Note: the PDK is modified. The flow below ran on ASAP7 with modified .lib files, in which the cells' delays, pin capacitances and power were randomly rescaled. The results are therefore not those of the original ASAP7. The other PDK files (.lef, .gds, wire RC) are unchanged.

### src/rtl/div_if.sv
// Request/response bundle between the EX stage and the multi-cycle divider.
// The master side issues DIV/DIVU requests; the slave side returns {remainder, quotient}.
interface div_if #(
  parameter int DATA_W = 32
);
  logic                  signed_div_i;
  logic [DATA_W-1:0]     opdata1_i;
  logic [DATA_W-1:0]     opdata2_i;
  logic                  start_i;
  logic                  annul_i;
  logic [2*DATA_W-1:0]   result_o;
  logic                  ready_o;

  modport master (
    output signed_div_i, opdata1_i, opdata2_i, start_i, annul_i,
    input  result_o, ready_o
  );

  modport slave (
    input  signed_div_i, opdata1_i, opdata2_i, start_i, annul_i,
    output result_o, ready_o
  );
endinterface

### src/rtl/div_unit.sv
// Restoring shift-subtract divider for DIV/DIVU: DATA_W iterations plus one sign-fix edge.
// Result {remainder, quotient} is held until EX drops start_i.
module div_unit #(
  parameter int DATA_W = 32
) (
  input  logic  clk,
  input  logic  rst,
  div_if.slave  bus
);
  localparam int CNT_W = $clog2(DATA_W + 1);

  typedef enum logic [1:0] {S_IDLE, S_BYZERO, S_ON, S_END} state_t;

  state_t                state, state_nxt;
  logic [2*DATA_W:0]     work, work_nxt;
  logic [DATA_W-1:0]     divisor, divisor_nxt;
  logic [CNT_W-1:0]      cnt, cnt_nxt;
  logic                  neg_q, neg_q_nxt;
  logic                  neg_r, neg_r_nxt;
  logic [2*DATA_W-1:0]   result, result_nxt;
  logic                  ready, ready_nxt;

  logic [2*DATA_W:0]     shifted;
  logic [DATA_W:0]       trial;
  logic [DATA_W-1:0]     a_mag, b_mag, q_raw, r_raw;
  logic                  a_neg, b_neg, accept;

  assign bus.result_o = result;
  assign bus.ready_o  = ready;

  assign accept = bus.start_i && !bus.annul_i;

  always_ff @(posedge clk) begin
    if (rst) state <= S_IDLE;
    else     state <= state_nxt;
  end

  always_comb begin
    state_nxt = state;
    unique case (state)
      S_IDLE:   if (accept) state_nxt = (bus.opdata2_i == '0) ? S_BYZERO : S_ON;
      S_BYZERO: state_nxt = bus.annul_i ? S_IDLE : S_END;
      S_ON: begin
        if (bus.annul_i)                   state_nxt = S_IDLE;
        else if (cnt == CNT_W'(DATA_W))    state_nxt = S_END;
      end
      S_END:    if (!bus.start_i) state_nxt = S_IDLE;
      default:  state_nxt = S_IDLE;
    endcase
  end

  always_comb begin
    work_nxt    = work;
    divisor_nxt = divisor;
    cnt_nxt     = cnt;
    neg_q_nxt   = neg_q;
    neg_r_nxt   = neg_r;
    result_nxt  = result;
    ready_nxt   = ready;

    a_neg   = bus.signed_div_i && bus.opdata1_i[DATA_W-1];
    b_neg   = bus.signed_div_i && bus.opdata2_i[DATA_W-1];
    a_mag   = a_neg ? -bus.opdata1_i : bus.opdata1_i;
    b_mag   = b_neg ? -bus.opdata2_i : bus.opdata2_i;
    shifted = work << 1;
    // Borrow out of the (DATA_W+1)-bit subtract means the trial remainder went negative.
    trial   = shifted[2*DATA_W:DATA_W] - {1'b0, divisor};
    q_raw   = work[DATA_W-1:0];
    r_raw   = work[2*DATA_W-1:DATA_W];

    unique case (state)
      S_IDLE: begin
        result_nxt = '0;
        ready_nxt  = 1'b0;
        if (accept) begin
          work_nxt    = {{(DATA_W+1){1'b0}}, a_mag};
          divisor_nxt = b_mag;
          cnt_nxt     = '0;
          neg_q_nxt   = a_neg ^ b_neg;
          neg_r_nxt   = a_neg;
        end
      end
      S_BYZERO: begin
        if (!bus.annul_i) begin
          result_nxt = '0;
          ready_nxt  = 1'b1;
        end
      end
      S_ON: begin
        if (bus.annul_i) begin
          result_nxt = '0;
          ready_nxt  = 1'b0;
        end else if (cnt == CNT_W'(DATA_W)) begin
          result_nxt = {neg_r ? -r_raw : r_raw, neg_q ? -q_raw : q_raw};
          ready_nxt  = 1'b1;
        end else begin
          work_nxt = trial[DATA_W] ? shifted
                                   : {trial, shifted[DATA_W-1:1], 1'b1};
          cnt_nxt  = cnt + CNT_W'(1);
        end
      end
      S_END: begin
        if (!bus.start_i) begin
          result_nxt = '0;
          ready_nxt  = 1'b0;
        end
      end
      default: begin
        result_nxt = '0;
        ready_nxt  = 1'b0;
      end
    endcase
  end

  always_ff @(posedge clk) begin
    if (rst) begin
      work    <= '0;
      divisor <= '0;
      cnt     <= '0;
      neg_q   <= 1'b0;
      neg_r   <= 1'b0;
      result  <= '0;
      ready   <= 1'b0;
    end else begin
      work    <= work_nxt;
      divisor <= divisor_nxt;
      cnt     <= cnt_nxt;
      neg_q   <= neg_q_nxt;
      neg_r   <= neg_r_nxt;
      result  <= result_nxt;
      ready   <= ready_nxt;
    end
  end
endmodule

### src/flat_wrapper.sv
// flat-port wrapper written by rule: the top's interface ports become plain ports
module div_unit_flat 
#(
  parameter int DATA_W = 32
)
  (clk, rst, bus_signed_div_i, bus_opdata1_i, bus_opdata2_i, bus_start_i, bus_annul_i, bus_result_o, bus_ready_o);
  div_if #(.DATA_W(DATA_W)) bus_i ();
  input  logic clk;
  input  logic rst;
  input wire logic [$bits(bus_i.signed_div_i)-1:0] bus_signed_div_i;
  input wire logic [$bits(bus_i.opdata1_i)-1:0] bus_opdata1_i;
  input wire logic [$bits(bus_i.opdata2_i)-1:0] bus_opdata2_i;
  input wire logic [$bits(bus_i.start_i)-1:0] bus_start_i;
  input wire logic [$bits(bus_i.annul_i)-1:0] bus_annul_i;
  output wire logic [$bits(bus_i.result_o)-1:0] bus_result_o;
  output wire logic [$bits(bus_i.ready_o)-1:0] bus_ready_o;
  assign bus_i.signed_div_i = bus_signed_div_i;
  assign bus_i.opdata1_i = bus_opdata1_i;
  assign bus_i.opdata2_i = bus_opdata2_i;
  assign bus_i.start_i = bus_start_i;
  assign bus_i.annul_i = bus_annul_i;
  assign bus_result_o = bus_i.result_o;
  assign bus_ready_o = bus_i.ready_o;
  div_unit #(.DATA_W(DATA_W)) u_core (.clk(clk), .rst(rst), .bus(bus_i));
endmodule
### config.mk
export PLATFORM = asap7
export DESIGN_NAME = div_unit_flat
export DESIGN_NICKNAME = d
export VERILOG_FILES = /design/src/rtl/div_if.sv /design/src/rtl/div_unit.sv /design/src/flat_wrapper.sv
export SDC_FILE = /design/constraint.sdc
export NUM_CORES = 1
export LEC_CHECK = 0
export BUFFER_PORTS_ARGS = -buffer_cell BUFx2_ASAP7_75t_R
export CORE_MARGIN = 1
export CORE_UTILIZATION = 25
export CORNER = WC
export DETAILED_ROUTE_END_ITERATION = 12
export PLACE_DENSITY = 0.45
export SLEW_MARGIN = 20
export SYNTH_ARGS = -nofsm -noshare
export SYNTH_HDL_FRONTEND = slang
export SYNTH_SLANG_ARGS = --single-unit
export TNS_END_PERCENT = 20
export WC_NLDM_LIB_FILES = /design/modified/asap7sc7p5t_AO_RVT_SS_nldm_211120.lib /design/modified/asap7sc7p5t_INVBUF_RVT_SS_nldm_220122.lib /design/modified/asap7sc7p5t_OA_RVT_SS_nldm_211120.lib /design/modified/asap7sc7p5t_SIMPLE_RVT_SS_nldm_211120.lib /design/modified/asap7sc7p5t_SEQ_RVT_SS_nldm_220123.lib
### constraint.sdc
# times in ps, capacitances in fF
create_clock -name clk -period 1400 [get_ports clk]
set_input_delay 420 -clock clk [delete_from_list [all_inputs] [get_ports clk]]
set_output_delay 420 -clock clk [all_outputs]
set_load 3 [all_outputs]
### asap7_excerpts/config.mk
# Excerpt of asap7/config.mk
# The design's config.mk overrides what is set with ?=.
export DONT_USE_CELLS          = *x1p*_ASAP7* *xp*_ASAP7*
export DONT_USE_CELLS          += SDF* ICG*
export IO_PLACER_H             ?= M4
export IO_PLACER_V             ?= M5
export MIN_ROUTING_LAYER       ?= M2
export MIN_CLK_ROUTING_LAYER   ?= M4
export MAX_ROUTING_LAYER       ?= M7
### asap7_excerpts/tech.lef
# Excerpt of asap7/lef/asap7_tech_1x_201209.lef
LAYER M2
  TYPE ROUTING ;
  DIRECTION HORIZONTAL ;
  WIDTH 0.018 ;
  PITCH 0.045 0.036 ;
END M2
LAYER M3
  TYPE ROUTING ;
  DIRECTION VERTICAL ;
  PITCH 0.036 ;
  WIDTH 0.018 ;
END M3
LAYER M4
  TYPE ROUTING ;
  DIRECTION HORIZONTAL ;
  PITCH 0.048 ;
  WIDTH 0.024 ;
END M4
LAYER M5
  TYPE ROUTING ;
  DIRECTION VERTICAL ;
  PITCH 0.048 ;
  WIDTH 0.024 ;
END M5
LAYER M6
  TYPE ROUTING ;
  DIRECTION HORIZONTAL ;
  PITCH 0.064 ;
  WIDTH 0.032 ;
END M6
LAYER M7
  TYPE ROUTING ;
  DIRECTION VERTICAL ;
  PITCH 0.064 ;
  WIDTH 0.032 ;
  TYPE ROUTING ;
  DIRECTION VERTICAL ;
END M7
# Excerpt of asap7/lef/asap7sc7p5t_28_R_1x_220121a.lef
SITE asap7sc7p5t
  CLASS CORE ;
  SIZE 0.054 BY 0.270 ;
END asap7sc7p5t
### asap7_excerpts/setRC.tcl
# Excerpt of asap7/setRC.tcl
# Resistance in kohm and capacitance in fF, per um of wire. Final timing uses extracted values instead.
set_layer_rc -layer M2 -resistance 4.62311E-02 -capacitance 1.84542E-01
set_layer_rc -layer M3 -resistance 3.63251E-02 -capacitance 1.53955E-01
set_layer_rc -layer M4 -resistance 2.03083E-02 -capacitance 1.89434E-01
set_layer_rc -layer M5 -resistance 1.93005E-02 -capacitance 1.71593E-01
set_layer_rc -layer M6 -resistance 1.18619E-02 -capacitance 1.76146E-01
set_layer_rc -layer M7 -resistance 1.25311E-02 -capacitance 1.47030E-01
set_wire_rc -signal -resistance 3.23151E-02 -capacitance 1.73323E-01
set_wire_rc -clock -resistance 5.13971E-02 -capacitance 1.44549E-01
### asap7_excerpts/modified/cells.lib
/* modified .lib: these are not the original PDK's values */
/* Excerpt of the modified library that the flow read. Cells: for some kinds of gate, the type with
   the most total area after synthesis of the first run. Some cells of the worst setup path after
   layout of the first run are included. Some of that path's arcs have their delay table, with only
   the index points near the path's slews and loads. Where several tables fit an arc's edges, the
   slowest sets its delay; tables that set no delay on this path are left out. The other tables are
   samples, cut to their first index points. Units and nominal conditions, the same in each file,
   are given once. Everything else is left out. */
/* /design/modified/asap7sc7p5t_AO_RVT_SS_nldm_211120.lib (modified) */
library (asap7sc7p5t_AO_RVT_SS_nldm_211120) {
  delay_model : table_lookup;
  capacitive_load_unit (1,ff);
  leakage_power_unit : "1pW";
  time_unit : "1ps";
  voltage_unit : "1V";
  nom_voltage : 0.63;
  lu_table_template (delay_template_7x7_x1) {
    variable_1 : input_net_transition;
    variable_2 : total_output_net_capacitance;
  }
  cell (AO21x1_ASAP7_75t_R) {
    area : 0.08748;
    leakage_power () {
      value : 2808.2;
    }
    pin (Y) {
      direction : output;
      function : "(A1 * A2) + (B)";
      max_capacitance : 46.08;
      timing () {
        related_pin : "A2";
        timing_sense : positive_unate;
        timing_type : combinational;
        cell_fall (delay_template_7x7_x1) {
          index_1 ("10, 20, 40, 80");
          index_2 ("0.72, 1.44, 2.88");
          values ( \
            "34.8817, 40.2469, 49.473", \
            "38.2606, 43.6133, 52.8633", \
            "44.9891, 50.2708, 59.5449", \
            "54.1678, 59.8756, 69.5195" \
          );
        }
      }
    }
    pin (A1) {
      direction : input;
      capacitance : 0.42704;
      rise_capacitance : 0.42704;
      fall_capacitance : 0.42086;
    }
    pin (A2) {
      direction : input;
      capacitance : 0.438449;
      rise_capacitance : 0.438252;
      fall_capacitance : 0.438449;
    }
    pin (B) {
      direction : input;
      capacitance : 0.439187;
      rise_capacitance : 0.436033;
      fall_capacitance : 0.439187;
    }
  }
  cell (AO22x2_ASAP7_75t_R) {
    area : 0.1458;
    pin (Y) {
      direction : output;
      function : "(A1 * A2) + (B1 * B2)";
      max_capacitance : 92.16;
      timing () {
        related_pin : "A2";
        timing_sense : positive_unate;
        timing_type : combinational;
        when : "(A1 * !B1 * B2)";
        cell_fall (delay_template_7x7_x1) {
          index_1 ("10, 20");
          index_2 ("1.44, 2.88");
          values ( \
            "47.4216, 53.6959", \
            "50.2473, 56.5391" \
          );
        }
      }
    }
    pin (A1) {
      direction : input;
      capacitance : 0.390792;
      rise_capacitance : 0.390792;
      fall_capacitance : 0.389527;
    }
    pin (A2) {
      direction : input;
      capacitance : 0.428934;
      rise_capacitance : 0.425949;
      fall_capacitance : 0.428934;
    }
    pin (B1) {
      direction : input;
      capacitance : 0.418583;
      rise_capacitance : 0.418583;
      fall_capacitance : 0.413338;
    }
    pin (B2) {
      direction : input;
      capacitance : 0.451114;
      rise_capacitance : 0.451114;
      fall_capacitance : 0.450883;
    }
  }
}
/* /design/modified/asap7sc7p5t_INVBUF_RVT_SS_nldm_220122.lib (modified) */
library (asap7sc7p5t_INVBUF_RVT_SS_nldm_211120) {
  lu_table_template (delay_template_7x7_x1) {
    variable_1 : input_net_transition;
    variable_2 : total_output_net_capacitance;
  }
  power_lut_template (power_template_7x7_x1) {
    variable_1 : input_transition_time;
    variable_2 : total_output_net_capacitance;
  }
  cell (BUFx2_ASAP7_75t_R) {
    area : 0.0729;
    leakage_power () {
      value : 2621.4;
    }
    pin (Y) {
      direction : output;
      function : "A";
      max_capacitance : 92.16;
      timing () {
        related_pin : "A";
        timing_sense : positive_unate;
        timing_type : combinational;
        cell_fall (delay_template_7x7_x1) {
          index_1 ("5, 10, 20");
          index_2 ("1.44, 2.88");
          values ( \
            "26.5826, 31.0438", \
            "28.1685, 32.6154", \
            "31.6401, 36.1027" \
          );
        }
      }
      internal_power () {
        related_pin : "A";
        rise_power (power_template_7x7_x1) {
          index_1 ("5, 10");
          index_2 ("1.44, 2.88");
          values ( \
            "0.246481, 0.257708", \
            "0.243074, 0.253924" \
          );
        }
      }
    }
    pin (A) {
      direction : input;
      capacitance : 0.390005;
      rise_capacitance : 0.390005;
      fall_capacitance : 0.389909;
    }
  }
  cell (INVx1_ASAP7_75t_R) {
    area : 0.04374;
    leakage_power () {
      value : 1760.82;
    }
    pin (Y) {
      direction : output;
      function : "!A";
      max_capacitance : 46.08;
      timing () {
        related_pin : "A";
        timing_sense : negative_unate;
        timing_type : combinational;
        cell_rise (delay_template_7x7_x1) {
          index_1 ("5, 10");
          index_2 ("0.72, 1.44");
          values ( \
            "7.35266, 10.8212", \
            "8.66207, 12.1546" \
          );
        }
      }
    }
    pin (A) {
      direction : input;
      capacitance : 0.503526;
      rise_capacitance : 0.503526;
      fall_capacitance : 0.502957;
    }
  }
}
/* /design/modified/asap7sc7p5t_OA_RVT_SS_nldm_211120.lib (modified) */
library (asap7sc7p5t_OA_RVT_SS_nldm_211120) {
  lu_table_template (delay_template_7x7_x1) {
    variable_1 : input_net_transition;
    variable_2 : total_output_net_capacitance;
  }
  cell (OA211x2_ASAP7_75t_R) {
    area : 0.11664;
    leakage_power () {
      value : 3367.08;
    }
    pin (Y) {
      direction : output;
      function : "(A1 * B * C) + (A2 * B * C)";
      max_capacitance : 92.16;
      timing () {
        related_pin : "A1";
        timing_sense : positive_unate;
        timing_type : combinational;
        cell_rise (delay_template_7x7_x1) {
          index_1 ("5, 10");
          index_2 ("1.44, 2.88");
          values ( \
            "34.0505, 39.9226", \
            "35.2993, 41.1569" \
          );
        }
      }
    }
    pin (A1) {
      direction : input;
      capacitance : 0.348439;
      rise_capacitance : 0.346542;
      fall_capacitance : 0.348439;
    }
    pin (A2) {
      direction : input;
      capacitance : 0.37068;
      rise_capacitance : 0.37068;
      fall_capacitance : 0.370334;
    }
    pin (B) {
      direction : input;
      capacitance : 0.281005;
      rise_capacitance : 0.281005;
      fall_capacitance : 0.27715;
    }
    pin (C) {
      direction : input;
      capacitance : 0.28887;
      rise_capacitance : 0.28887;
      fall_capacitance : 0.283567;
    }
  }
}
/* /design/modified/asap7sc7p5t_SIMPLE_RVT_SS_nldm_211120.lib (modified) */
library (asap7sc7p5t_SIMPLE_RVT_SS_nldm_211120) {
  lu_table_template (delay_template_7x7_x1) {
    variable_1 : input_net_transition;
    variable_2 : total_output_net_capacitance;
  }
  power_lut_template (power_template_7x7_x1) {
    variable_1 : input_transition_time;
    variable_2 : total_output_net_capacitance;
  }
  cell (AND2x2_ASAP7_75t_R) {
    area : 0.08748;
    leakage_power () {
      value : 3658.71;
    }
    pin (Y) {
      direction : output;
      function : "(A * B)";
      max_capacitance : 92.16;
    }
    pin (A) {
      direction : input;
      capacitance : 0.411696;
      rise_capacitance : 0.411696;
      fall_capacitance : 0.402182;
    }
    pin (B) {
      direction : input;
      capacitance : 0.451157;
      rise_capacitance : 0.450697;
      fall_capacitance : 0.451157;
    }
  }
  cell (AND2x4_ASAP7_75t_R) {
    area : 0.1458;
    pin (Y) {
      direction : output;
      function : "(A * B)";
      max_capacitance : 184.32;
      timing () {
        related_pin : "B";
        timing_sense : positive_unate;
        timing_type : combinational;
        cell_fall (delay_template_7x7_x1) {
          index_1 ("10, 20, 40");
          index_2 ("2.88, 5.76");
          values ( \
            "21.6149, 25.0927", \
            "24.3146, 27.7811", \
            "29.6215, 32.9959" \
          );
        }
      }
    }
    pin (A) {
      direction : input;
      capacitance : 0.876588;
      rise_capacitance : 0.876588;
      fall_capacitance : 0.858605;
    }
    pin (B) {
      direction : input;
      capacitance : 0.841683;
      rise_capacitance : 0.841187;
      fall_capacitance : 0.841683;
    }
  }
  cell (MAJx2_ASAP7_75t_R) {
    area : 0.13122;
    leakage_power () {
      value : 5488.93;
    }
    pin (Y) {
      direction : output;
      function : "(A * B) + (A * C) + (B * C)";
      max_capacitance : 92.16;
      timing () {
        related_pin : "A";
        timing_sense : positive_unate;
        timing_type : combinational;
        cell_rise (delay_template_7x7_x1) {
          index_1 ("5, 10, 20");
          index_2 ("1.44, 2.88");
          values ( \
            "35.8323, 42.4874", \
            "37.556, 44.1926", \
            "41.1687, 47.7908" \
          );
        }
      }
    }
    pin (A) {
      direction : input;
      capacitance : 0.633703;
      rise_capacitance : 0.633377;
      fall_capacitance : 0.633703;
    }
    pin (B) {
      direction : input;
      capacitance : 1.1927;
      rise_capacitance : 1.18313;
      fall_capacitance : 1.1927;
    }
    pin (C) {
      direction : input;
      capacitance : 1.00619;
      rise_capacitance : 1.00619;
      fall_capacitance : 1.00424;
    }
  }
  cell (NAND2x1_ASAP7_75t_R) {
    area : 0.08748;
    leakage_power () {
      value : 1611.44;
    }
    pin (Y) {
      direction : output;
      function : "(!A) + (!B)";
      max_capacitance : 46.08;
      timing () {
        related_pin : "A";
        timing_sense : negative_unate;
        timing_type : combinational;
        cell_rise (delay_template_7x7_x1) {
          index_1 ("5, 10");
          index_2 ("0.72, 1.44");
          values ( \
            "16.1529, 21.2748", \
            "17.9272, 23.0931" \
          );
        }
      }
    }
    pin (A) {
      direction : input;
      capacitance : 0.91565;
      rise_capacitance : 0.91565;
      fall_capacitance : 0.883496;
    }
    pin (B) {
      direction : input;
      capacitance : 0.9152;
      rise_capacitance : 0.915108;
      fall_capacitance : 0.9152;
    }
  }
  cell (NOR2x1_ASAP7_75t_R) {
    area : 0.08748;
    leakage_power () {
      value : 2718.59;
    }
    pin (Y) {
      direction : output;
      function : "(!A * !B)";
      max_capacitance : 46.08;
      timing () {
        related_pin : "A";
        timing_sense : negative_unate;
        timing_type : combinational;
        cell_rise (delay_template_7x7_x1) {
          index_1 ("5, 10");
          index_2 ("0.72, 1.44, 2.88");
          values ( \
            "16.8731, 22.4997, 33.6301", \
            "18.8479, 24.5163, 35.6925" \
          );
        }
      }
    }
    pin (A) {
      direction : input;
      capacitance : 1.05303;
      rise_capacitance : 1.02266;
      fall_capacitance : 1.05303;
    }
    pin (B) {
      direction : input;
      capacitance : 1.07033;
      rise_capacitance : 1.07033;
      fall_capacitance : 1.0684;
    }
  }
  cell (OR3x1_ASAP7_75t_R) {
    area : 0.08748;
    leakage_power () {
      value : 3148.56;
    }
    pin (Y) {
      direction : output;
      function : "(A) + (B) + (C)";
      max_capacitance : 46.08;
    }
    pin (A) {
      direction : input;
      capacitance : 0.494261;
      rise_capacitance : 0.494261;
      fall_capacitance : 0.493595;
    }
    pin (B) {
      direction : input;
      capacitance : 0.459813;
      rise_capacitance : 0.453878;
      fall_capacitance : 0.459813;
    }
    pin (C) {
      direction : input;
      capacitance : 0.460282;
      rise_capacitance : 0.452241;
      fall_capacitance : 0.460282;
    }
  }
  cell (OR3x2_ASAP7_75t_R) {
    area : 0.10206;
    pin (Y) {
      direction : output;
      function : "(A) + (B) + (C)";
      max_capacitance : 92.16;
      timing () {
        related_pin : "B";
        timing_sense : positive_unate;
        timing_type : combinational;
        cell_fall (delay_template_7x7_x1) {
          index_1 ("20, 40, 80");
          index_2 ("1.44, 2.88, 5.76");
          values ( \
            "51.2808, 57.1239, 66.3634", \
            "55.1303, 60.9776, 70.2213", \
            "63.1079, 69.0078, 78.3157" \
          );
        }
      }
    }
    pin (A) {
      direction : input;
      capacitance : 0.494766;
      rise_capacitance : 0.494766;
      fall_capacitance : 0.4939;
    }
    pin (B) {
      direction : input;
      capacitance : 0.457884;
      rise_capacitance : 0.45146;
      fall_capacitance : 0.457884;
    }
    pin (C) {
      direction : input;
      capacitance : 0.484466;
      rise_capacitance : 0.47684;
      fall_capacitance : 0.484466;
    }
  }
  cell (OR4x2_ASAP7_75t_R) {
    area : 0.11664;
    pin (Y) {
      direction : output;
      function : "(A) + (B) + (C) + (D)";
      max_capacitance : 92.16;
      timing () {
        related_pin : "D";
        timing_sense : positive_unate;
        timing_type : combinational;
        cell_fall (delay_template_7x7_x1) {
          index_1 ("20, 40");
          index_2 ("2.88, 5.76");
          values ( \
            "73.5383, 83.9372", \
            "76.3778, 86.7821" \
          );
        }
      }
    }
    pin (A) {
      direction : input;
      capacitance : 0.497165;
      rise_capacitance : 0.497165;
      fall_capacitance : 0.494585;
    }
    pin (B) {
      direction : input;
      capacitance : 0.456991;
      rise_capacitance : 0.451804;
      fall_capacitance : 0.456991;
    }
    pin (C) {
      direction : input;
      capacitance : 0.454856;
      rise_capacitance : 0.448739;
      fall_capacitance : 0.454856;
    }
    pin (D) {
      direction : input;
      capacitance : 0.470957;
      rise_capacitance : 0.462546;
      fall_capacitance : 0.470957;
    }
  }
  cell (OR5x1_ASAP7_75t_R) {
    area : 0.11664;
    pin (Y) {
      direction : output;
      function : "(A) + (B) + (C) + (D) + (E)";
      max_capacitance : 46.08;
      timing () {
        related_pin : "D";
        timing_sense : positive_unate;
        timing_type : combinational;
        cell_fall (delay_template_7x7_x1) {
          index_1 ("20, 40, 80");
          index_2 ("2.88, 5.76");
          values ( \
            "82.7154, 99.1491", \
            "85.6986, 102.143", \
            "90.8333, 107.264" \
          );
        }
      }
    }
    pin (A) {
      direction : input;
      capacitance : 0.434752;
      rise_capacitance : 0.434752;
      fall_capacitance : 0.432878;
    }
    pin (B) {
      direction : input;
      capacitance : 0.391265;
      rise_capacitance : 0.385653;
      fall_capacitance : 0.391265;
    }
    pin (C) {
      direction : input;
      capacitance : 0.389875;
      rise_capacitance : 0.382568;
      fall_capacitance : 0.389875;
    }
    pin (D) {
      direction : input;
      capacitance : 0.391027;
      rise_capacitance : 0.382421;
      fall_capacitance : 0.391027;
    }
    pin (E) {
      direction : input;
      capacitance : 0.424503;
      rise_capacitance : 0.415007;
      fall_capacitance : 0.424503;
    }
  }
  cell (XNOR2x2_ASAP7_75t_R) {
    area : 0.16038;
    leakage_power () {
      value : 5739.93;
    }
    pin (Y) {
      direction : output;
      function : "(A * B) + (!A * !B)";
      max_capacitance : 92.16;
      timing () {
        related_pin : "A";
        timing_sense : positive_unate;
        timing_type : combinational;
        when : "B";
        cell_rise (delay_template_7x7_x1) {
          index_1 ("5, 10");
          index_2 ("1.44, 2.88, 5.76");
          values ( \
            "33.5149, 39.7001, 50.3871", \
            "34.9058, 41.0932, 51.7812" \
          );
        }
      }
      internal_power () {
        related_pin : "B";
        when : "!A";
        rise_power (power_template_7x7_x1) {
          index_1 ("5, 10");
          index_2 ("1.44, 2.88");
          values ( \
            "0.671789, 0.681374", \
            "0.665642, 0.675025" \
          );
        }
      }
    }
    pin (A) {
      direction : input;
      capacitance : 1.01948;
      rise_capacitance : 1.01856;
      fall_capacitance : 1.01948;
    }
    pin (B) {
      direction : input;
      capacitance : 0.970434;
      rise_capacitance : 0.970434;
      fall_capacitance : 0.874222;
    }
  }
}
/* /design/modified/asap7sc7p5t_SEQ_RVT_SS_nldm_220123.lib (modified) */
library (asap7sc7p5t_SEQ_RVT_SS_nldm_220123) {
  lu_table_template (delay_template_7x7) {
    variable_1 : input_net_transition;
    variable_2 : total_output_net_capacitance;
  }
  power_lut_template (passive_power_template_7x1) {
    variable_1 : input_transition_time;
  }
  cell (DFFHQNx1_ASAP7_75t_R) {
    area : 0.2916;
    leakage_power () {
      value : 5666.83;
    }
    pin (QN) {
      direction : output;
      function : "IQN";
      max_capacitance : 46.08;
      timing () {
        related_pin : "CLK";
        timing_sense : non_unate;
        timing_type : rising_edge;
        cell_rise (delay_template_7x7) {
          index_1 ("5, 10");
          index_2 ("0.72, 1.44");
          values ( \
            "55.1148, 61.2278", \
            "56.5604, 62.6692" \
          );
        }
      }
    }
    pin (CLK) {
      direction : input;
      capacitance : 0.522566;
      rise_capacitance : 0.522483;
      fall_capacitance : 0.522566;
      internal_power () {
        when : "(!D * !QN)";
        fall_power (passive_power_template_7x1) {
          index_1 ("5, 10, 20");
          values ( \
            "0.740135, 0.736686, 0.729967" \
          );
        }
      }
    }
    pin (D) {
      direction : input;
      capacitance : 0.613929;
      rise_capacitance : 0.613929;
      fall_capacitance : 0.606829;
    }
    ff (IQN,IQNN) {
      clocked_on : "CLK";
      next_state : "!D";
    }
  }
}
Results with the modified .lib:
# Yosys cells after proc, flatten, opt, wreduce, memory -nomap -nowiden
# Index checks and enable logic that the tools add are counted.
[word_totals]
regBits = 171
inputBits = 69
output_inout_bits = 65
word_cells = 66
[op_classes]
n_addsub = 6
eq_ne = 10
muxes = 30
bitwise_logic = 1
reduce_logical = 11
[ops]
columns = ["op", "count"]
rows = [
  ["64-bit two-way mux", 8],
  ["64-bit one-hot mux with 4 select lines", 1],
  ["32-bit two-way mux", 4],
  ["32-bit negator", 4],
  ["64-bit one-hot mux with 2 select lines", 1],
  ["33-bit by 32-bit subtractor with 33-bit output", 1],
  ["32-bit logical NOT", 1],
  ["6-bit two-way mux", 3],
  ["2-bit two-way mux", 6],
  ["6-bit one-hot mux with 2 select lines", 1],
  ["2-bit inequality test (second input constant)", 4],
  ["2-bit one-hot mux with 4 select lines", 1],
  ["6-bit by 1-bit adder with 6-bit output (second input constant)", 1],
  ["6-bit == test (second input constant)", 1],
  ["3-bit AND reduction", 2],
  ["2-bit == test (second input constant)", 2],
  ["1-bit two-way mux", 4],
  ["1-bit one-hot mux with 4 select lines", 1],
  ["4-bit AND reduction", 1],
  ["1-bit logical AND", 3],
  ["3-bit by 2-bit inequality test with 1-bit output (second input constant)", 1],
  ["2-bit by 1-bit == test with 1-bit output (second input constant)", 1],
  ["2-bit logical NOT", 1],
  ["2-bit by 1-bit inequality test with 1-bit output (second input constant)", 1],
  ["other kinds (4)", 4],
]

# Logic depth before layout (Yosys ltp)
# Gate-level depths: netlist of the first run.
[depth]
ltp_word = 5
mapped_depth = 15

# Worst setup path after synthesis of the first run
# No wires, ideal clock.
[synth_path]
path_type = "input to register"
startpoint = "input port bus_opdata2_i[4]"
endpoint = "register u_core.state[1]"
setup_ps = 6.1
arrival_time_ps = 948.4
setup_slack_ps = 445.5
cell_stages = 10
path_cell_list = "OR5x2 -> OR4x2 -> OR5x1 -> BUFx6f -> OR3x2 -> OR3x2 -> OR4x1 -> AO21x1 -> AO22x2 -> AND2x4"
[synth_between]
elab_chain_cells = 4
[synth_rtl]
columns = ["element", "line_no", "text"]
rows = [
  ["start: declaration", "flat_wrapper.sv:12", "input wire logic [$bits(bus_i.opdata2_i)-1:0] bus_opdata2_i;"],
  ["32-bit logical NOT", "div_unit.sv:41", "S_IDLE: if (accept) state_nxt = (bus.opdata2_i == '0) ? S_BYZERO : S_ON;"],
  ["2-bit two-way mux (2 in series)", "div_unit.sv:41", ""],
  ["2-bit one-hot mux with 4 select lines", "div_unit.sv:40", "unique case (state)"],
  ["end signal: assignment", "div_unit.sv:35", "else state <= state_nxt;"],
  ["end: declaration", "div_unit.sv:14", "state_t state, state_nxt;"],
]
# No other way between the ends. The select of a mux whose other input is x is not followed.
# A chain may end at the register's enable or synchronous reset.

# Worst setup path after layout of the first run
[layout_path]
startpoint = "input port bus_opdata2_i[3]"
endpoint = "register u_core.state[1]"
# The elaborated chain is that of the path after synthesis.

# The excerpt's cells in the synthesized netlist of the first run
[synth_cells_by_type]
columns = ["lib_cell", "count", "area_um2"]
rows = [
  ["DFFHQNx1", 171, 49.864],
  ["XNOR2x2", 111, 17.802],
  ["BUFx2", 187, 13.632],
  ["AND2x2", 150, 13.122],
  ["AO21x1", 101, 8.835],
  ["OR3x1", 98, 8.573],
  ["OA211x2", 70, 8.165],
  ["NAND2x1", 72, 6.299],
  ["INVx1", 131, 5.730],
  ["NOR2x1", 36, 3.149],
  ["MAJx2", 9, 1.181],
  ["OR5x1", 4, 0.467],
  ["OR3x2", 2, 0.204],
  ["AND2x4", 1, 0.146],
  ["AO22x2", 1, 0.146],
  ["OR4x2", 1, 0.117],
  ["other types (34)", 472, 58.291],
  ["all cells", 1617, 195.722],
]

# Cell delays on the worst setup path of the routed design of the first run
# Loads are pin plus wire capacitance. Wire resistance can move a delay away from a plain table lookup.
[layout_path_start]
path_type = "input to register"
port_arrival_ps = 420.0
[layout_arcs]
columns = ["lib_cell", "arc", "edge_in_out", "input_wire_delay_ps", "input_transition_ps", "output_load_fF", "cell_delay_ps", "out_arrival_ps"]
rows = [
  ["BUFx2", "A to Y", "fall to fall", 0.0, 0.1, 2.16, 27.2, 447.3],
  ["OR5x2", "D to Y", "fall to fall", 0.1, 17.9, 3.15, 88.6, 536.0],
  ["OR4x2", "D to Y", "fall to fall", 0.3, 38.9, 3.73, 79.0, 615.3],
  ["OR5x1", "D to Y", "fall to fall", 0.7, 37.7, 5.55, 99.8, 715.8],
  ["OR3x2", "B to Y", "fall to fall", 1.6, 71.2, 3.50, 69.1, 786.5],
  ["OR3x2", "B to Y", "fall to fall", 0.5, 32.1, 2.43, 57.5, 844.5],
  ["OR4x1", "D to Y", "fall to fall", 0.4, 26.0, 1.37, 60.4, 905.2],
  ["AO21x1", "A2 to Y", "fall to fall", 0.1, 26.6, 0.50, 38.9, 944.2],
  ["AO22x2", "A2 to Y", "fall to fall", 0.0, 15.2, 0.88, 46.4, 990.7],
  ["AND2x4", "B to Y", "fall to fall", 0.1, 19.0, 0.71, 21.4, 1012.1],
]
[layout_path_end]
arrival_time_ps = 1012.2
required_time_ps = 1490.8
setup_slack_ps = 478.6

Results with the modified .lib:
==> impl_results.md, run 1 <==
* CP max stage delay at 100 ps
* Global-route usage over all layers at 0.0679
* Seq/Total Area, Yosys at 0.255
* Worst hold path cell count at 1
* Layout Skew at between 9 and 10 ps
* M3 wire length at 2.55 mm
* CTS tree: done
* Worst path bufs/invs at 1
* Area after DPL at 198 um^2
* Vias in the first global route at 12700
* Hold endpoint: u_core.divisor[31]$_SDFFE_PP0P_
* Vias at 14000
* F_max at 1090 MHz
* Setup TNS at 0 ps
* Design area at 206 um^2
* CTS clk-pin slew, worst paths at 20 ps
* Drt total wl at 5.03 mm
* ANT cells at 0
* Startpoint Class: primary input
* Worst path top cell family by delay: simple AND/OR/NAND/NOR gates
* Clock buffer depth at 2
* Min-Delay Path Class: flop to flop
* Status: completed
* Wire length on M4 at 292 um
* Cell Pwr Density at about 2500 nW/um^2
* Layout area overhead at 5.40%
* Yosys cell types at 50
* Mapped Nets at 1687
* Root buf cell: BUFx8
* Largest net degree at the start of global routing at 74
* Worst Setup End Kind: flop
* Most common cell after layout, fill and taps aside: DFFHQNx1
* Core footprint at 776 um^2
* Maxcap violations at 0
* Slew @ Worst Pin at about 230 ps
* Clock latency on the worst-skew pair at ~110 ps
* Die area at 899 um^2
* #FFs+latches synth at 171
* Final HPWL DP at 3.73 mm
* Area leader, netlist: DFFHQNx1
* Slew HR at 0.291
* Tmin final at approximately 900 ps
* WP data required at about 1500 ps
* Share of the synthesized area in the top cell type at 0.255
* Final period utilization at 0.658
* Mapped Cells at approximately 1600
* Crit path kind: primary input to flop
* Leak Pwr at 4900 nW
* Die Wd at 30.0 um
* Worst-path maximum fanout at 8
* Avg Inst Size Synth at 0.121 um^2
* Via density at about 7.6
* Io pins at 134
* Synth area leaders: DFFHQNx1 25%, XNOR2x2 9.1%, BUFx2 7.0%
* Placer congestion estimate at 0.563
* Row count at 103
* Asr flop ratio synth at 0
* FF-to-FF setup slack at 654 ps
* Non-Filler Instances at 1840
* Number of routed nets with antenna violations at 0
* Yosys warns at 1
* Most frequent cells in the layout: 170 x DFFHQNx1, 150 x AND2x2, 133 x BUFx2
* CTS Buf Count at 17
* DR iter-0 viols at 267
* Setup Fix Bufs, Post-CTS at 0
* Mapped cell area at 196 um^2
* Post-CTS Resized at 0
* M2 wire length at 2.04 mm
* Starting density of the core at 0.252
* Dpl cells at about 1800
* CP arrival at 1012 ps
* GR Overflow Total at 0
* Slowest stage cell on the critical path: OR5x1
* Cts hold-fix bufs at 0
* R2R cell count at 12
* Most frequent CP cell: OR3x2
* Hold Fails Final Rpt at 0
* Share of layout cells above drive strength 1 at 0.427
* Worst r2r dst: u_core.work[35]$_SDFFE_PP0P_
* TritonCTS sink count at 171
* Slew Viols, Final at 0
* Synth Flop Type: DFFHQNx1
* # setup viols final at 0
* Reg2Reg Launch Point: u_core.work[32]$_SDFFE_PP0P_
* Max IR drop VDD at 1.19 mV
* RSZ-0062 raised after global routing: false
* Die Y at 30.0 um
* First-pass GRT wire length at ~7.5 mm
* Layout net count at 1640
* Hold Path Origin: u_core.divisor[31]$_SDFFE_PP0P_
* Crit-path cells: BUFx2 -> OR5x2 -> OR4x2 -> OR5x1 -> OR3x2 -> OR3x2 -> OR4x1 -> AO21x1 -> AO22x2 -> AND2x4
* Drt first pass iters at 4
* Port buffer count at 133
* DRC at 0
* CTS H-Tree Depth at 4
* Routed wire length per instance at 2.73 um
## final cells by class
type,count,area [um^2]
fillers,3553,570
multi-input cells,1108,124
flip-flops and latches,171,49.9
repair buffers,141,10.9
well taps,258,7.52
clock buffers,19,5.83
inverters,131,5.77
clock inverters,12,2.35
## flip-flops by register name, indices dropped and copies added, names as in the netlist
register / cells
u_core.bus.result_o: 64
u_core.work: 64
u_core.divisor: 32
u_core.cnt: 6
u_core.state: 2
u_core.bus.ready_o: 1
u_core.neg_q: 1
u_core.neg_r: 1
## synth_stat cells (16+ instances only)
cell type and instances:
AND2x2 150, AND3x1 37, AND4x1 22, AO21x1 101
AO22x1 48, AO32x1 56, AOI21x1 16, BUFx2 187
DFFHQNx1 171, INVx1 131, NAND2x1 72, NOR2x1 36
OA211x2 70, OA21x2 62, OAI21x1 52, OR2x2 26
OR3x1 98, XNOR2x2 111, XOR2x2 48
## report_power, final
| group | internal (mW) | switching, mW |
|---|---|---|
| registers | 0.198 | 0.00821 |
| clock network | 0.133 | 0.0557 |
| logic | 0.0725 | 0.0384 |
## worst reg2reg max path: cells and delay by family, from the launching register on
family | cells | stage delay [ps]
DFF | 1 | 94
AOI/OAI and AO/OA | 5 | 267
xor gates and xnor gates | 1 | 71
and+or+nand+nor | 2 | 134
buffers and inverters | 3 | 103
adders and majority gates | 1 | 65
## worst max-delay path by stage
stage	start	to	slack [ps]	cells past startpoint
2_1_floorplan	bus_opdata2_i[4]	u_core.state[1]$_SDFFE_PP0P_	445	10
3_3_place_gp	bus_opdata2_i[3]	u_core.state[1]$_SDFFE_PP0P_	386	10
3_5_place_dp	bus_opdata2_i[3]	u_core.state[1]$_SDFFE_PP0P_	384	10
4_1_cts	bus_opdata2_i[3]	u_core.state[1]$_SDFFE_PP0P_	488	10
5_1_grt	bus_opdata2_i[3]	u_core.state[1]$_SDFFE_PP0P_	478	10
6_report	bus_opdata2_i[3]	u_core.state[1]$_SDFFE_PP0P_	479	10
## layer usage
layer	part of all wire	global-route usage
M2	0.41	0.149
M6	0	0
M5	0.029	0.0171
M3	0.51	0.142
M7	0	0
M4	0.058	0.0204
## cells by family after synthesis
group                      count (synthesis)  share of synthesized area
and+or+nand+nor                          479                      0.222
AOI/OAI and AO/OA                        460                      0.275
buffers and inverters                    338                      0.111
DFF                                      171                      0.255
xor gates and xnor gates                 159                      0.130
adders and majority gates                 10                    0.00708
## metrics by stage
stage | util | power [mW] | hold slack, ps | setup WS (ps)
after floorplan | - | 0.322 | 68.3 | 445
after global placement | 0.255 | 0.328 | 79.4 | 386
after detailed placement | 0.255 | 0.328 | 79.7 | 384
after CTS | 0.266 | 0.515 | 79.8 | 488
after global routing | 0.266 | 0.523 | 83.2 | 478
final | 0.266 | 0.512 | 77.2 | 479
Power figures use the tool's default switching activity.
==> inputs of run 2 (changes only) <==
==> constraint.sdc (replaced) <==
# times in ps, capacitances in fF
create_clock -name clk -period 940 [get_ports clk]
set_input_delay 282 -clock clk [delete_from_list [all_inputs] [get_ports clk]]
set_output_delay 282 -clock clk [all_outputs]
set_load 3 [all_outputs]
Results with the modified .lib:
==> impl_results.md, run 2 (synthesized netlist as in run 1, its figures left out) <==
* Status: completed
* Hold endpoint: u_core.bus.result_o[0]$_SDFFE_PP0P_
* Crit path kind: primary input to flop
* Drt first pass iters at 4 (unchanged)
* M4 usage at 0.0199 (-0.000428)
* Die area at 899 um^2 (unchanged)
* Starting density of the core at 0.252 (unchanged)
* FF-to-FF setup slack at 184 ps (-470 ps)
* Setup TNS at 0 ps (unchanged)
* Slew @ Worst Pin at 223 ps (-3.99 ps)
* Hold Fails Final Rpt at 0 (unchanged)
* DRC at 0 (unchanged)
* Share of layout cells above drive strength 1 at 0.429 (+0.00244)
* Dpl cells at 1814 (+0.28%)
* CTS Buf Count at 17 (unchanged)
* Register share of total power at 0.413 (+0.008)
* GR Overflow Total at 0 (unchanged)
* Most frequent cells in the layout: 170 x DFFHQNx1, 150 x AND2x2, 133 x BUFx2
* Setup Fix Bufs, Post-CTS at 0 (unchanged)
* Io pins at 134 (unchanged)
* Tmin final at 787 ps
* Via density at 7.62 (about the same)
* Placer congestion estimate at 0.559 (-0.82%)
* Global-route usage over all layers at 0.0672 (-0.000739)
* Maxcap violations at 0 (unchanged)
* Clock latency on the worst-skew pair at 105 ps (-2 ps)
* Setup WS pre-CTS at 57.5 ps (-326 ps)
* Hold Path Origin: u_core.bus.result_o[0]$_SDFFE_PP0P_
* RSZ-0062 raised after global routing: false
* Worst Setup End Kind: flop
* TritonCTS sink count at 171 (unchanged)
* Vias at 14100 (+0.26%)
* Cts hold-fix bufs at 0 (unchanged)
* Max IR drop VDD at 1.52 mV (+27%)
* DR iter-0 viols at 285 (+6.7%)
* First-pass GRT wire length at 7.43 mm (-1.1%)
* Post-CTS Resized at 0 (unchanged)
* Number of routed nets with antenna violations at 0 (unchanged)
* Cell Pwr Density at 3600 nW/um^2 (+45%)
* Most common cell after layout, fill and taps aside: DFFHQNx1
* Reg2Reg Launch Point: u_core.work[32]$_SDFFE_PP0P_
* Die Y at 30.0 um (unchanged)
* Startpoint Class: primary input
* Worst hold path cell count at 2 (+1)
* Clock network power share at 0.357 (-0.013)
* Drt total wl at 5.00 mm (-0.58%)
* Core footprint at 776 um^2 (unchanged)
* CTS tree: done
* Worst r2r dst: u_core.work[35]$_SDFFE_PP0P_
* # setup viols final at 0 (unchanged)
* CTS clk-pin slew, worst paths at 20 ps (about the same)
* Slew Viols, Final at 0 (unchanged)
* ANT cells at 0 (unchanged)
* Layout Skew at 7.92 ps (-1.68 ps)
* Layout area overhead at 5.66%
* Routed wire length per instance at 2.71 um (-0.85%)
* Sw frac at 0.203 (+0.00335)
* WP data required at 1030 ps (-461 ps)
* Int Pwr at 0.589 mW (+46%)
* Root buf cell: BUFx8
* Routing usage on M2 at 0.147 (-0.00264)
* Combinational share of power at 0.229 (+0.005)
* Largest net degree at the start of global routing at 114 (+54%)
* GRT Max-Usage Layer: M2
* Final HPWL DP at 3.71 mm (-0.56%)
* Min-Delay Path Class: flop to flop
* Row count at 103 (unchanged)
* F_max at around 1300 MHz
* Worst-path maximum fanout at 8 (unchanged)
* M3 Resource Use GR at 0.141 (-0.000792)
* Final period utilization at 0.837
* R2R cell count at 12 (unchanged)
* CP arrival at 877 ps (-135 ps)
* Port buffer count at 133 (unchanged)
* Layout net count at 1645 (+0.30%)
* Switch Pwr at 0.152 mW (+48%)
* Non-Filler Instances at 1845 (+0.27%)
* Vias in the first global route at 12800 (+0.51%)
* Final worst slack at 153 ps (-326 ps)
* Slew HR at 0.304 (+0.0125)
* Die Wd at 30.0 um (unchanged)
* Clock buffer depth at 2 (unchanged)
* CTS H-Tree Depth at 4 (unchanged)
* Leak Pwr at 4920 nW (+0.32%)
[run 2: cell count changes in the layout (fill, tap and decap cells not counted), sizes merged]
cell     delta
BUF         +3
CKINVDC     +1
INV         +1
[run 2: routing by layer]
metal / wire (um) / share of wire
M7: 0 / 0
M6: 0 / 0
M5: 153 / 0.031
M4: 279 / 0.056
M3: 2540 / 0.51
M2: 2030 / 0.41
[run 2: worst max-delay path by stage]
stage / startpoint / endpoint / slack, ps / cells after the start
2_1_floorplan: bus_opdata2_i[4] / u_core.state[1]$_SDFFE_PP0P_ / 123 / 10
3_3_place_gp: bus_opdata2_i[3] / u_core.state[1]$_SDFFE_PP0P_ / 62 / 10
3_5_place_dp: bus_opdata2_i[3] / u_core.state[1]$_SDFFE_PP0P_ / 58 / 10
4_1_cts: bus_opdata2_i[3] / u_core.state[1]$_SDFFE_PP0P_ / 162 / 10
5_1_grt: bus_opdata2_i[3] / u_core.state[1]$_SDFFE_PP0P_ / 150 / 10
6_report: bus_opdata2_i[3] / u_core.state[1]$_SDFFE_PP0P_ / 153 / 10
[run 2: layout make-up]
| class | count | area [um^2] |
|---|---|---|
| clock inverters | 14 | 2.65 |
| inverters | 131 | 5.77 |
| repair buffers | 146 | 11.6 |
| well taps | 258 | 7.52 |
| flip-flops and latches | 171 | 49.9 |
| clock buffers | 17 | 5.31 |
| multi-input cells | 1108 | 124 |
| fillers | 3501 | 570 |
[run 2: power by group through the flow]
stage	combinational [mW]	clock [mW]	sequential, mW
2_1_floorplan	0.169	0	0.309
3_3_place_gp	0.171	0	0.316
3_5_place_dp	0.171	0	0.316
4_1_cts	0.171	0.270	0.308
5_1_grt	0.178	0.276	0.308
6_report	0.171	0.266	0.308
[run 2: worst max-delay path: stages]
cell	delay, ps
BUFx2	27
OR5x2	88
OR4x2	78
OR5x1	101
OR3x2	69
OR3x2	58
OR4x1	60
AO21x1	40
AO22x2	47
AND2x4	21
[run 2: through the flow]
stage	util	instance area, um^2	total power, mW	hold WS, ps
global placement	0.256	199	0.487	79.5
global route	0.266	207	0.762	83.2
finish	0.266	207	0.745	80.3
CTS	0.266	207	0.749	80.6
floorplan	-	196	0.478	68.3
detailed placement	0.256	199	0.488	79.7
